===== src/rtl/core_run_ctrl.sv =====
// Benchmark run sequencer: holds the core in reset while the host preloads
// data memory, releases it, and counts RUN cycles until done or timeout.
module core_run_ctrl #(
  parameter int CW         = 16,
  parameter int MAX_CYCLES = 4000,
  parameter int RST_CYCLES = 2,
  parameter int AW         = 8,
  parameter int DW         = 8
) (
  input  logic          clk,
  input  logic          reset,
  input  logic          start,
  input  logic          abort,
  input  logic          host_we,
  input  logic [AW-1:0] host_addr,
  input  logic [DW-1:0] host_wdata,
  output logic          host_ack,
  output logic          core_reset,
  input  logic          core_done,
  input  logic          core_mem_we,
  input  logic [AW-1:0] core_mem_addr,
  input  logic [DW-1:0] core_mem_wdata,
  output logic          mem_we,
  output logic [AW-1:0] mem_addr,
  output logic [DW-1:0] mem_wdata,
  output logic          busy,
  output logic          finished,
  output logic          timed_out,
  output logic [CW-1:0] cycle_count
);
  localparam logic [2:0] S_IDLE    = 3'd0;
  localparam logic [2:0] S_HOLD    = 3'd1;
  localparam logic [2:0] S_RUN     = 3'd2;
  localparam logic [2:0] S_DONE    = 3'd3;
  localparam logic [2:0] S_TIMEOUT = 3'd4;

  localparam int HW = (RST_CYCLES > 1) ? $clog2(RST_CYCLES) : 1;
  localparam logic [HW-1:0] HOLD_LAST = HW'(RST_CYCLES - 1);
  localparam logic [CW-1:0] CNT_MAX   = CW'(MAX_CYCLES);

  logic [2:0]    r_state;
  logic [HW-1:0] r_hold_cnt;
  logic [CW-1:0] r_cnt;
  logic [CW-1:0] w_cnt_inc;
  logic          w_host_ok;
  logic          w_run;

  assign w_cnt_inc = r_cnt + 1'b1;

  always_ff @(posedge clk) begin
    if (!reset) begin
      r_state    <= S_IDLE;
      r_hold_cnt <= '0;
      r_cnt      <= '0;
    end else if (abort) begin
      r_state <= S_IDLE;
    end else begin
      case (r_state)
        S_IDLE, S_DONE, S_TIMEOUT: begin
          if (start) begin
            r_state    <= S_HOLD;
            r_hold_cnt <= '0;
            r_cnt      <= '0;
          end
        end
        S_HOLD: begin
          r_hold_cnt <= r_hold_cnt + 1'b1;
          if (r_hold_cnt == HOLD_LAST) r_state <= S_RUN;
        end
        S_RUN: begin
          // The halting cycle is not counted; done also beats the timeout.
          if (core_done) begin
            r_state <= S_DONE;
          end else begin
            r_cnt <= w_cnt_inc;
            if (w_cnt_inc == CNT_MAX) r_state <= S_TIMEOUT;
          end
        end
        default: r_state <= S_IDLE;
      endcase
    end
  end

  assign w_run     = (r_state == S_RUN);
  assign w_host_ok = (r_state == S_IDLE) || (r_state == S_DONE) || (r_state == S_TIMEOUT);

  assign host_ack    = host_we & w_host_ok;
  assign mem_we      = w_run ? core_mem_we    : (host_we & w_host_ok);
  assign mem_addr    = w_run ? core_mem_addr  : host_addr;
  assign mem_wdata   = w_run ? core_mem_wdata : host_wdata;
  assign core_reset  = !w_run;
  assign busy        = (r_state == S_HOLD) || w_run;
  assign finished    = (r_state == S_DONE);
  assign timed_out   = (r_state == S_TIMEOUT);
  assign cycle_count = r_cnt;
endmodule

===== config.mk =====
export PLATFORM = asap7
export DESIGN_NAME = core_run_ctrl
export DESIGN_NICKNAME = d
export VERILOG_FILES = /design/src/rtl/core_run_ctrl.sv
export SDC_FILE = /design/constraint.sdc
export NUM_CORES = 1
export LEC_CHECK = 0
export BUFFER_PORTS_ARGS = -buffer_cell BUFx2_ASAP7_75t_R
export CAP_MARGIN = 20
export CORE_ASPECT_RATIO = 0.6
export CORE_MARGIN = 1
export CORE_UTILIZATION = 41
export CORNER = BC
export CTS_BUF_LIST = BUFx4_ASAP7_75t_R BUFx8_ASAP7_75t_R
export CTS_CLUSTER_SIZE = 12
export DETAILED_ROUTE_END_ITERATION = 16
export PLACE_DENSITY_LB_ADDON = 0.3
export SLEW_MARGIN = 30
export SYNTH_ARGS = -nofsm -noshare
export SYNTH_HDL_FRONTEND = slang
export SYNTH_SLANG_ARGS = --single-unit

===== constraint.sdc =====
# times in ps, capacitances in fF
create_clock -name clk -period 270 [get_ports clk]
set_input_delay 54 -clock clk [delete_from_list [all_inputs] [get_ports clk]]
set_output_delay 54 -clock clk [all_outputs]
set_load 10 [all_outputs]

======== Word level (Yosys, flattened, before mapping) ========
Cells that the tools add are included.
Widths: inputs -> output; s select.
word-level totals
  latch bits .............................. 0
  logic and storage cells ................. 42
  register bits ........................... 20
  ROM bits ................................ 0
  bits in writable memories ............... 0
  memories ................................ 0
cells by class
  equal/unequal tests ..................... 9
  shift operators ......................... 0
  mux-type cells .......................... 13
  divide/modulo/power cells ............... 0
  bitwise logic cells ..................... 3
  $add $sub $neg .......................... 2
  reductions and logical operators ........ 12
  multiply operators ...................... 0
  order comparisons ....................... 0
operators by type and width
  kind                   number
  $mux 16                2
  $pmux 16 s2            1
  $add 16x1->16 const B  1
  $eq 16x12->1 const B   1
  $mux 8                 2
  $mux 3                 4
  $pmux 3 s3             1
  $eq 3x2->1 const B     2
  $ne 2x2->1 const B     3
  $reduce_and 3->1       2
  $reduce_and 4->1       1
  $reduce_bool 2->1      2
  $eq 3x1->1 const B     1
  $eq 3x3->1 const B     1
  $logic_not 3->1        1
  $logic_or 1x1->1       3
  $ne 3x2->1 const B     1
  $reduce_or 3->1        1
  $mux 1                 2
  $not 1->1              2
  $pmux 1 s2             1
  $reduce_or 2->1        1
  $add 1x1->1 const B    1
  $and 1x1->1            1
  $logic_not 1->1        1

======== Logic depth before layout (Yosys ltp) ========
Gate-level depths: netlist (run 1).
  depth in word-level cells ............... 5
  depth in mapped cells ................... 8

======== Worst setup path after synthesis (run 1) ========
No wires, ideal clock.
  kind .................................... flip-flop to flip-flop
  start point ............................. reg r_cnt[2] (netlist: cycle_count[2])
  end point ............................... reg r_state[1]
  path slack .............................. -1.5 ps
  required time ........................... 254.7 ps
  period minus slack after synthesis ...... 271.5 ps
  stages on the path, launching flop included .. 8
  arrival ................................. 256.3 ps
  cell sequence ........................... DFFHQNx1 -> OR5x2 -> OR5x1 -> XNOR2x2 -> AND5x1 -> AND5x1 -> OA21x2 -> AO221x2
between the ends
  cells in the longest elaborated chain, start to end .. 4
RTL lines
  what                               RTL line  source
  start: declaration                 43        logic [CW-1:0] r_cnt;
  start signal: assignment           75        r_cnt <= w_cnt_inc;
  $add 16x1->16                      48        assign w_cnt_inc = r_cnt + 1'b1;
  $eq 16x12->1                       76        if (w_cnt_inc == CNT_MAX) r_state <= S_TIMEOUT;
  $ne 3x2->1 (no source line)        -
  $reduce_and 3->1 (no source line)  -
  end signal: assignment             52        r_state <= S_IDLE;
  end signal: assignment             76
  end signal: assignment             79        default: r_state <= S_IDLE;
  end: declaration                   41        logic [2:0] r_state;
No other way between the ends.
A chain may end at the register's enable or synchronous reset.

======== Worst setup path after layout (run 1) ========
  start point ............................. reg r_cnt[3] (netlist: cycle_count[3])
  end point ............................... reg r_state[1]
The elaborated chain is that of the path after synthesis.

==> flow_summary.toml, run 1 <==
[yosys]
avgSynthCellArea_um2 = 0.1116
synth_comb_area_leader = "simple AND/OR/NAND/NOR gates"
synth_compound_area_share_pct = 27.67
ys_seq_area_share_pct = 26.67
ys.flop_type = "DFFHQNx1"
syn_nets = 235
synth-simple-area-share_pct = 33.00
synth-adder-area-share_pct = 0
synth_area_leaders = "DFFHQNx1, AND2x2, AO21x1"
synthTopCellsByCount = "AND2x2, AO21x1, INVx1"
synth_seq_cells = 20
synth_area_leader_cell = "DFFHQNx1"
synthCells = 196
synthMostInstantiatedCell = "AND2x2"
synth.cell_area_um2 = 21.87
synth_top_area_share_pct = 26.67
async_reset_ff_share_pct = 0
synth_cell_types = 28
synth_xor_area_share_pct = 4.467
yosysWarnings = 1

[worst_setup_path]
crit_start = "cycle_count[3]$_SDFFE_PN0P_"
r2r-start = "cycle_count[3]$_SDFFE_PN0P_"
critPathCaptureType = "flip-flop"
cp.arrival_ps = 294
rr_endpoint = "r_state[1]$_SDFFE_PP0P_"
crit_end = "r_state[1]$_SDFFE_PP0P_"
reg2reg_slack_ps = 8
path_max_fanout = 7
worstPathRequired_ps = 302
reg2regPathDepth = 7
crit_path_start_kind = "flip-flop"
critical_path_class = "flip-flop to flip-flop"

[clock_network]
numCtsBuffers = 3
clockBufferDepth = 2
cts_root_buffer = "BUFx4"
cts_max_level = 1
clkLatencyLatePin_ps = 39
cts_setup_buffers = 0
tritoncts = "built"
clkTransAtPathRegs_ps = 17
cts.sinks = 20
cts_resized = 0
cts_hold_buf = 0

[floorplanning]
die_area_um2 = 87.50
rows = 20
die_w_um = 11.43
die_h_um = 7.657
io_pins = 77
core_um2 = 50.74
initial_core_util_pct = 43.10

[pwr]
leakagePower_nw = 19.88
p_per_area_nw_per_um2 = 8763
finalPower_uw = 255.3
peakVddDrop_uv = 3070

[grt]
grt_pass1_vias = 1878
grt_use_total_pct = 7.298
grt_pass1_wl_um = 847
grt_start_max_net_pins = 21
grt.overflow.total = 0

[place]
dp_cells = 313
place_hpwl_um = 437.6
port_buffers = 76
gp_congestion = 0.5178
place_area_um2 = 28.80

[cells_and_area]
finalNetCount = 317
insertedDiodeCount = 0
synthToLayoutAreaGrowth_pct = 33.20
fillers = 296
multi_input_area_um2 = 14.24
finalNonFillerCells = 316
final_area_um2 = 29.13
register_area_um2 = 5.847
post-route-util_pct = 57.41
drive_above_1_share_pct = 53.99

[sta]
tightestPinTransition_ps = 80.44
max-slew-margin-rel_pct = 74.86
finalCriticalPeriod_ps = 262.5
drv_slew = 0
period_share_pct = 97.21
finalSetupTns_ps = 0
hold_viol_final = 0
finalSetupViolations = 0
rsz0062_at_grt = "false"
fin_skew_ps = 2.105
fmax_ghz = 3.810

[outcome]
status = "finished, final reports clean"

[route]
routedWlPerCell_um = 1.661
drc = 0
drt-initial-drc-count = 67
routed_wirelength_um = 525
routed_via_density = 6.456
ant_nets = 0
vias = 2040
dr.pass1.iters = 4

[hold_path]
hold_class = "input port to flip-flop"

[run]
cap_violations = 0
metal layers:
layer | part of all wire [%] | track usage [%] | up-vias | wire [um]
M1 | - | - | 839 | -
M2 | 41 | 17.56 | 1008 | 215
M3 | 40 | 12.47 | 135 | 209
M4 | 9.7 | 3.232 | 58 | 51
M5 | 9.1 | 2.704 | 0 | 48
M6 | 0 | 0 | 0 | 0
M7 | 0 | 0 | - | 0
flip-flops by register name, indices dropped and copies added (netlist names):
signal,cells
cycle_count,16
r_hold_cnt,1
r_state,3
how the worst min path moves through the flow:
stage | from | endpoint | slack [ps] | cells past startpoint
final | reset | r_hold_cnt$_SDFFE_PN0P_ | 39 | 2
after CTS | reset | r_hold_cnt$_SDFFE_PN0P_ | 39 | 2
after global routing | reset | r_hold_cnt$_SDFFE_PN0P_ | 40 | 2
after global placement | cycle_count[4]$_SDFFE_PN0P_ | cycle_count[4]$_SDFFE_PN0P_ | 48 | 2
after detailed placement | cycle_count[4]$_SDFFE_PN0P_ | cycle_count[4]$_SDFFE_PN0P_ | 49 | 2
after floorplan | cycle_count[4]$_SDFFE_PN0P_ | cycle_count[4]$_SDFFE_PN0P_ | 47 | 2
kinds of logic (layout without fill, tap and decap cells):
family	after synthesis	in the layout
AO/OA/AOI/OAI	58	58
XOR/XNOR	6	6
buffers and inverters	35	115
flip-flops	20	20
AND/OR/NAND/NOR	77	77
through the flow:
stage | hold WS [ps] | worst slack, ps
after floorplan | 46.85 | 2.362
after global placement | 48.29 | 7.008
after detailed placement | 48.70 | 3.761
after CTS | 38.64 | 3.367
after global routing | 39.60 | 2.498
final | 39.03 | 7.520
area by class of cell:
| type | count | area share (%) |
|---|---|---|
| multi-input combinational | 141 | 48.90 |
| timing repair buffer | 86 | 22.02 |
| sequential | 20 | 20.07 |
| tap | 40 | 4.004 |
| inverter | 26 | 3.954 |
| clock buffer | 3 | 1.051 |
layout by cell type, fill, tap and decap left out, types with 3 or more instances in the layout:
cell | netlist | layout
INVx1 | 26 | 25
AND3x1 | 10 | 10
OR4x1 | 4 | 4
AOI21x1 | 7 | 7
OA21x2 | 6 | 6
XNOR2x2 | 4 | 4
OR4x2 | 5 | 5
BUFx4 | 0 | 3
BUFx3 | 0 | 10
OAI21x1 | 4 | 4
OAI22x1 | 4 | 4
AO21x1 | 29 | 29
NAND2x1 | 9 | 9
OA211x2 | 6 | 6
BUFx2 | 9 | 76
OR3x1 | 4 | 4
DFFHQNx1 | 20 | 19
AND2x2 | 30 | 30
NOR2x1 | 3 | 3
OR5x1 | 3 | 3
worst max-delay path: stages (launching register included):
cell and delay, ps:
DFFHQNx1 42, OR5x2 49, OR4x2 38, OR4x2 33, XNOR2x2 23, AND5x1 35
OA21x2 19, AO221x2 15
power breakdown:
group	total [mW]	internal, mW	switching, mW
logic	0.0813	0.0322	0.0491
clock network	0.0600	0.0269	0.0332
registers	0.114	0.113	0.00127
(Power assumes the default switching activity.)
==> inputs of run 2 (changes only) <==
--- a/config.mk
+++ b/config.mk
@@ -5,6 +5,7 @@
 export SDC_FILE = /design/constraint.sdc
 export NUM_CORES = 1
 export LEC_CHECK = 0
+export ABC_AREA = 1
 export BUFFER_PORTS_ARGS = -buffer_cell BUFx2_ASAP7_75t_R
 export CAP_MARGIN = 20
 export CORE_ASPECT_RATIO = 0.6
==> flow_summary.toml, run 2 <==
[grt]
m3_usage_pct = 11.02
m4_usage_pct = 4.670
grt.overflow.total = 0
gr-usage-m2_pct = 16.71
gr-max-usage-layer = "M2"
grt_start_max_net_pins = 23
grt_pass1_wl_um = 922
grt_pass1_vias = 2075
grt_use_total_pct = 7.129

[sta]
worst_slack_ps = 3.673
tightestPinTransition_ps = 63.07
fin_skew_ps = 1.590
finalCriticalPeriod_ps = 266.3
finalSetupTns_ps = 0
rsz0062_at_grt = "false"
drv_slew = 0
finalSetupViolations = 0
max-slew-margin-rel_pct = 80.29
fmax_ghz = 3.755
hold_viol_final = 0
period_share_pct = 98.64

[cells_and_area]
layout_commonest_cell = "BUFx2"
finalNonFillerCells = 351
drive_above_1_share_pct = 47.23
synthToLayoutAreaGrowth_pct = 27.07
insertedDiodeCount = 0
final_area_um2 = 32.64
finalNetCount = 348
final_cell_mix = "BUFx2, AND2x2, NOR2x1, AO21x1"
fillers = 352
largest_register_ffs = 16
post-route-util_pct = 54.13

[clock_network]
cts.sinks = 20
clockBufferDepth = 2
numCtsBuffers = 3
cts_max_level = 1
tritoncts = "built"
cts_hold_buf = 0
clkLatencyLatePin_ps = 39
cts_root_buffer = "BUFx4"
clkTransAtPathRegs_ps = 17

[outcome]
status = "finished, final reports clean"

[yosys]
synth_area_leader_cell = "DFFHQNx1"
async_reset_ff_share_pct = 0
synth_top_area_share_pct = 22.70
synth.cell_area_um2 = 25.69
synthCells = 233
synth_cell_types = 29
yosysWarnings = 1
ys.flop_type = "DFFHQNx1"
avgSynthCellArea_um2 = 0.1103
synth_seq_cells = 20
syn_nets = 272
synth_area_leaders = "DFFHQNx1, AND2x2, AO21x1"
synthMostInstantiatedCell = "AND2x2"
synthTopCellsByCount = "AND2x2, AO21x1, NOR2x1"
ys_seq_area_share_pct = 22.70

[route]
vias = 2116
routed_wirelength_um = 568
routedWlPerCell_um = 1.618
ant_nets = 0
drt-initial-drc-count = 35
routed_via_density = 6.028
drc = 0
dr.pass1.iters = 3

[pwr]
peakVddDrop_uv = 4310
leakagePower_nw = 21.05
p_per_area_nw_per_um2 = 9590

[floorplanning]
rows = 22
core_um2 = 60.30
io_pins = 77
die_h_um = 8.131
initial_core_util_pct = 42.60
die_area_um2 = 99.35
die_w_um = 12.22

[hold_path]
hold_class = "input port to flip-flop"

[worst_setup_path]
critical_path_class = "flip-flop to primary output"
worstPathRequired_ps = 216
critPathCaptureType = "primary output"
crit_path_start_kind = "flip-flop"
path_max_fanout = 22
cp.arrival_ps = 212
reg2reg_slack_ps = 38

[place]
place_hpwl_um = 476.4
place_worst_setup_slack_ps = 29.60
dp_cells = 345
place_area_um2 = 31.81
port_buffers = 76
gp_congestion = 0.5551

[run]
cap_violations = 0
## run 2: changes by cell type after synthesis, sizes merged, moves of 5 or more
cell   previous run  this run
NAND3             0         8
AND3             10         4
OR4               9         0
OAI21             4         9
NAND2             9        26
NOR2              3        38
XNOR2             5         0
OA211             6         1
OR3               6         1
AO32              0         6
AND2             30        37
## run 2: path summary, 6_finish.rpt
| kind | startpoint | end | depth (start not counted) |
|---|---|---|---|
| worst max register to register | cycle_count[4]$_SDFFE_PN0P_ | r_state[0]$_SDFFE_PP0P_ | 9 |
| worst min-delay path | reset | r_hold_cnt$_SDFFE_PN0P_ | 2 |
| worst min register to register | cycle_count[3]$_SDFFE_PN0P_ | cycle_count[3]$_SDFFE_PN0P_ | 1 |
| worst max-delay path | r_state[0]$_SDFFE_PP0P_ | mem_wdata[1] | 6 |
## run 2: logic make-up after synthesis
family / after synthesis / synth area share (%)
flip-flops: 20 / 22.70
XOR/XNOR: 3 / 1.930
AO/OA/AOI/OAI: 54 / 21.34
buffers and inverters: 39 / 8.513
AND/OR/NAND/NOR: 117 / 45.52
## run 2: repair_timing
action / 4_1_cts / 5_1_grt
setup endpoints to repair: 16 / 16
setup buffers: 3 / 0
resized for setup: 2 / 14
endpoints found under the hold margin: 0 / 0
## run 2: power breakdown
part | internal [mW] | switching (mW) | leakage (nW)
combinational | 0.0514 | 0.0841 | 17.5
clock | 0.0269 | 0.0346 | 0.228
sequential | 0.114 | 0.00160 | 3.34
total | 0.193 | 0.120 | 21.1
## run 2: metal layers
metal	share of wire (%)	vias to the layer above	wire (um)
M7	0	-	0
M6	0	0	0
M5	6.2	0	35
M4	15	47	88
M3	39	149	219
M2	39	1027	224
M1	-	893	-
## run 2: final cells by class
class                           instances  area (um2)  share of cell area (%)
Clock buffer                            3      0.3062                  0.9379
Inverter                               30       1.400                   4.288
Sequential cell                        20       5.847                   17.91
Tap cell                               44       1.283                   3.930
Multi-Input combinational cell        174       17.67                   54.13
Timing Repair Buffer                   80       6.138                   18.80
## run 2: through the flow
step                      hold WS [ps]  power [mW]
after floorplan                  40.57      0.2199
after global routing             41.60      0.3205
final                            40.38      0.3131
after detailed placement         41.93      0.2501
after CTS                        40.79      0.3100
after global placement           42.06      0.2497
## run 2: worst max-delay path, stage by stage, from the launching register on
cell,delay [ps]
DFFHQNx1,43
INVx2,12
OR3x2,31
BUFx6f,19
AND2x2,20
AO21x1,15
BUFx2,25
==> inputs of run 3 (changes only) <==
--- a/config.mk
+++ b/config.mk
@@ -10,7 +10,7 @@
 export CAP_MARGIN = 20
 export CORE_ASPECT_RATIO = 0.6
 export CORE_MARGIN = 1
-export CORE_UTILIZATION = 41
+export CORE_UTILIZATION = 47
 export CORNER = BC
 export CTS_BUF_LIST = BUFx4_ASAP7_75t_R BUFx8_ASAP7_75t_R
 export CTS_CLUSTER_SIZE = 12
==> flow_summary.toml, run 3 (synthesized netlist as in run 2, its figures left out) <==
[outcome]
status = "finished, final reports clean"

[pwr]
p_per_area_nw_per_um2 = 9540
pwr-share-clk_pct = 19.6
leakagePower_nw = 20.73
peakVddDrop_uv = 3701
p_sw_share_pct = 38.53
p_comb_share_pct = 42.7
finalPower_uw = 308.7
internal_power_uw = 189.7
p_seq_share_pct = 37.7
power.switching_uw = 118.9

[cells_and_area]
final_cell_mix = "BUFx2, AND2x2, NOR2x1, AO21x1"
register_area_um2 = 5.832
insertedDiodeCount = 0
final_area_um2 = 32.35
layout_commonest_cell = "BUFx2"
fillers = 319
post-route-util_pct = 63.04
largest_register_ffs = 16
finalNonFillerCells = 348
drive_above_1_share_pct = 47.08
synthToLayoutAreaGrowth_pct = 25.94
multi_input_area_um2 = 17.67
finalNetCount = 349

[floorplanning]
die_area_um2 = 89.19
die_h_um = 7.726
initial_core_util_pct = 50.06
die_w_um = 11.54
io_pins = 77
core_um2 = 51.32
rows = 20

[worst_setup_path]
crit_slowest_cell = "DFFHQNx1"
path_max_fanout = 13
worstPathCellList = "OR3x2, BUFx3, AND2x2, AO21x1, BUFx2"
cp.arrival_ps = 210
max_stage_delay_ps = 53
critical_path_class = "flip-flop to primary output"
crit_buf_inv = 2
critPathCaptureType = "primary output"
crit_family = "simple AND/OR/NAND/NOR gates"
worstPathRequired_ps = 216
crit_path_start_kind = "flip-flop"

[route]
wl_m3_um = 228
dr.pass1.iters = 2
routedWlPerCell_um = 1.626
wl_m4_um = 42
wl_m2_um = 233
drc = 0
ant_nets = 0
drt-initial-drc-count = 18
routed_wirelength_um = 566
routed_via_density = 6.172
vias = 2148

[sta]
rsz0062_at_grt = "false"
max-slew-margin-rel_pct = 80.19
fmax_ghz = 3.783
period_share_pct = 97.91
finalSetupTns_ps = 0
drv_slew = 0
finalSetupViolations = 0
tightestPinTransition_ps = 63.38
hold_viol_final = 0
fin_skew_ps = 2.066
finalCriticalPeriod_ps = 264.3

[clock_network]
clockBufferDepth = 2
numCtsBuffers = 3
cts_root_buffer = "BUFx4"
cts.sinks = 20
clkLatencyLatePin_ps = 39
cts_max_level = 1
tritoncts = "built"
clkTransAtPathRegs_ps = 16
cts_resized = 0

[grt]
grt_pass1_vias = 2030
grt_pass1_wl_um = 906
grt_start_max_net_pins = 20
grt.overflow.total = 0
grt_use_total_pct = 7.780

[place]
port_buffers = 76
gp_congestion = 0.5454
place_hpwl_um = 478.5
dp_cells = 341
place_area_um2 = 31.70

[hold_path]
hold_class = "input port to flip-flop"

[run]
cap_violations = 0
run 3: final timing paths:
check / start / endpoint / slack [ps] / cells past startpoint
setup / recovery: r_state[1]$_SDFFE_PP0P_ / mem_wdata[0] / 6 / 5
hold / removal: abort / r_state[0]$_SDFFE_PP0P_ / 41 / 4
setup reg to reg: cycle_count[4]$_SDFFE_PN0P_ / r_state[0]$_SDFFE_PP0P_ / 42 / 9
hold reg to reg: cycle_count[3]$_SDFFE_PN0P_ / cycle_count[3]$_SDFFE_PN0P_ / 42 / 1
run 3: layer usage:
metal	share of wire (%)	vias up	track usage [%]
M1	-	895	-
M2	41	1055	17.67
M3	40	129	13.28
M4	7.4	69	2.626
M5	11	0	5.053
M6	0	0	0
M7	0	-	0
run 3: repair_timing:
item | CTS | global route
cloned | 0 | 0
setup buffers | 2 | 2
pin swaps | 1 | 0
hold buffers | 0 | 0
setup endpoints to repair | 17 | 13
run 3: layout make-up:
cell class / count / area share, %
inverter: 30 / 4.326
tap: 40 / 3.605
multi-input combinational: 174 / 54.62
timing repair buffer: 81 / 18.48
clock buffer: 3 / 0.9464
sequential: 20 / 18.03
run 3: power by group through the flow:
stage / combinational [mW] / sequential (mW) / clock, mW
after floorplan: 0.0990 / 0.121 / 0
after global placement: 0.129 / 0.121 / 0
after detailed placement: 0.129 / 0.121 / 0
after CTS: 0.130 / 0.117 / 0.0613
after global routing: 0.135 / 0.117 / 0.0649
final: 0.132 / 0.117 / 0.0604
run 3: worst register-to-register path: stages (launching register included):
cell and delay, ps:
DFFHQNx1 60, NOR2x2 21, NAND3x1 30, NOR2x1 22
NOR2x1 14, NOR2x1 13, NAND3x1 13, OAI21x1 16
AND2x2 23, NOR2x2 7
run 3: stage by stage:
stage	worst slack [ps]	hold WS, ps
detailed placement	20.61	42.91
finish	5.653	40.77
global route	0.08278	41.29
global placement	22.43	41.99
floorplan	28.89	40.57
CTS	0.003761	40.35
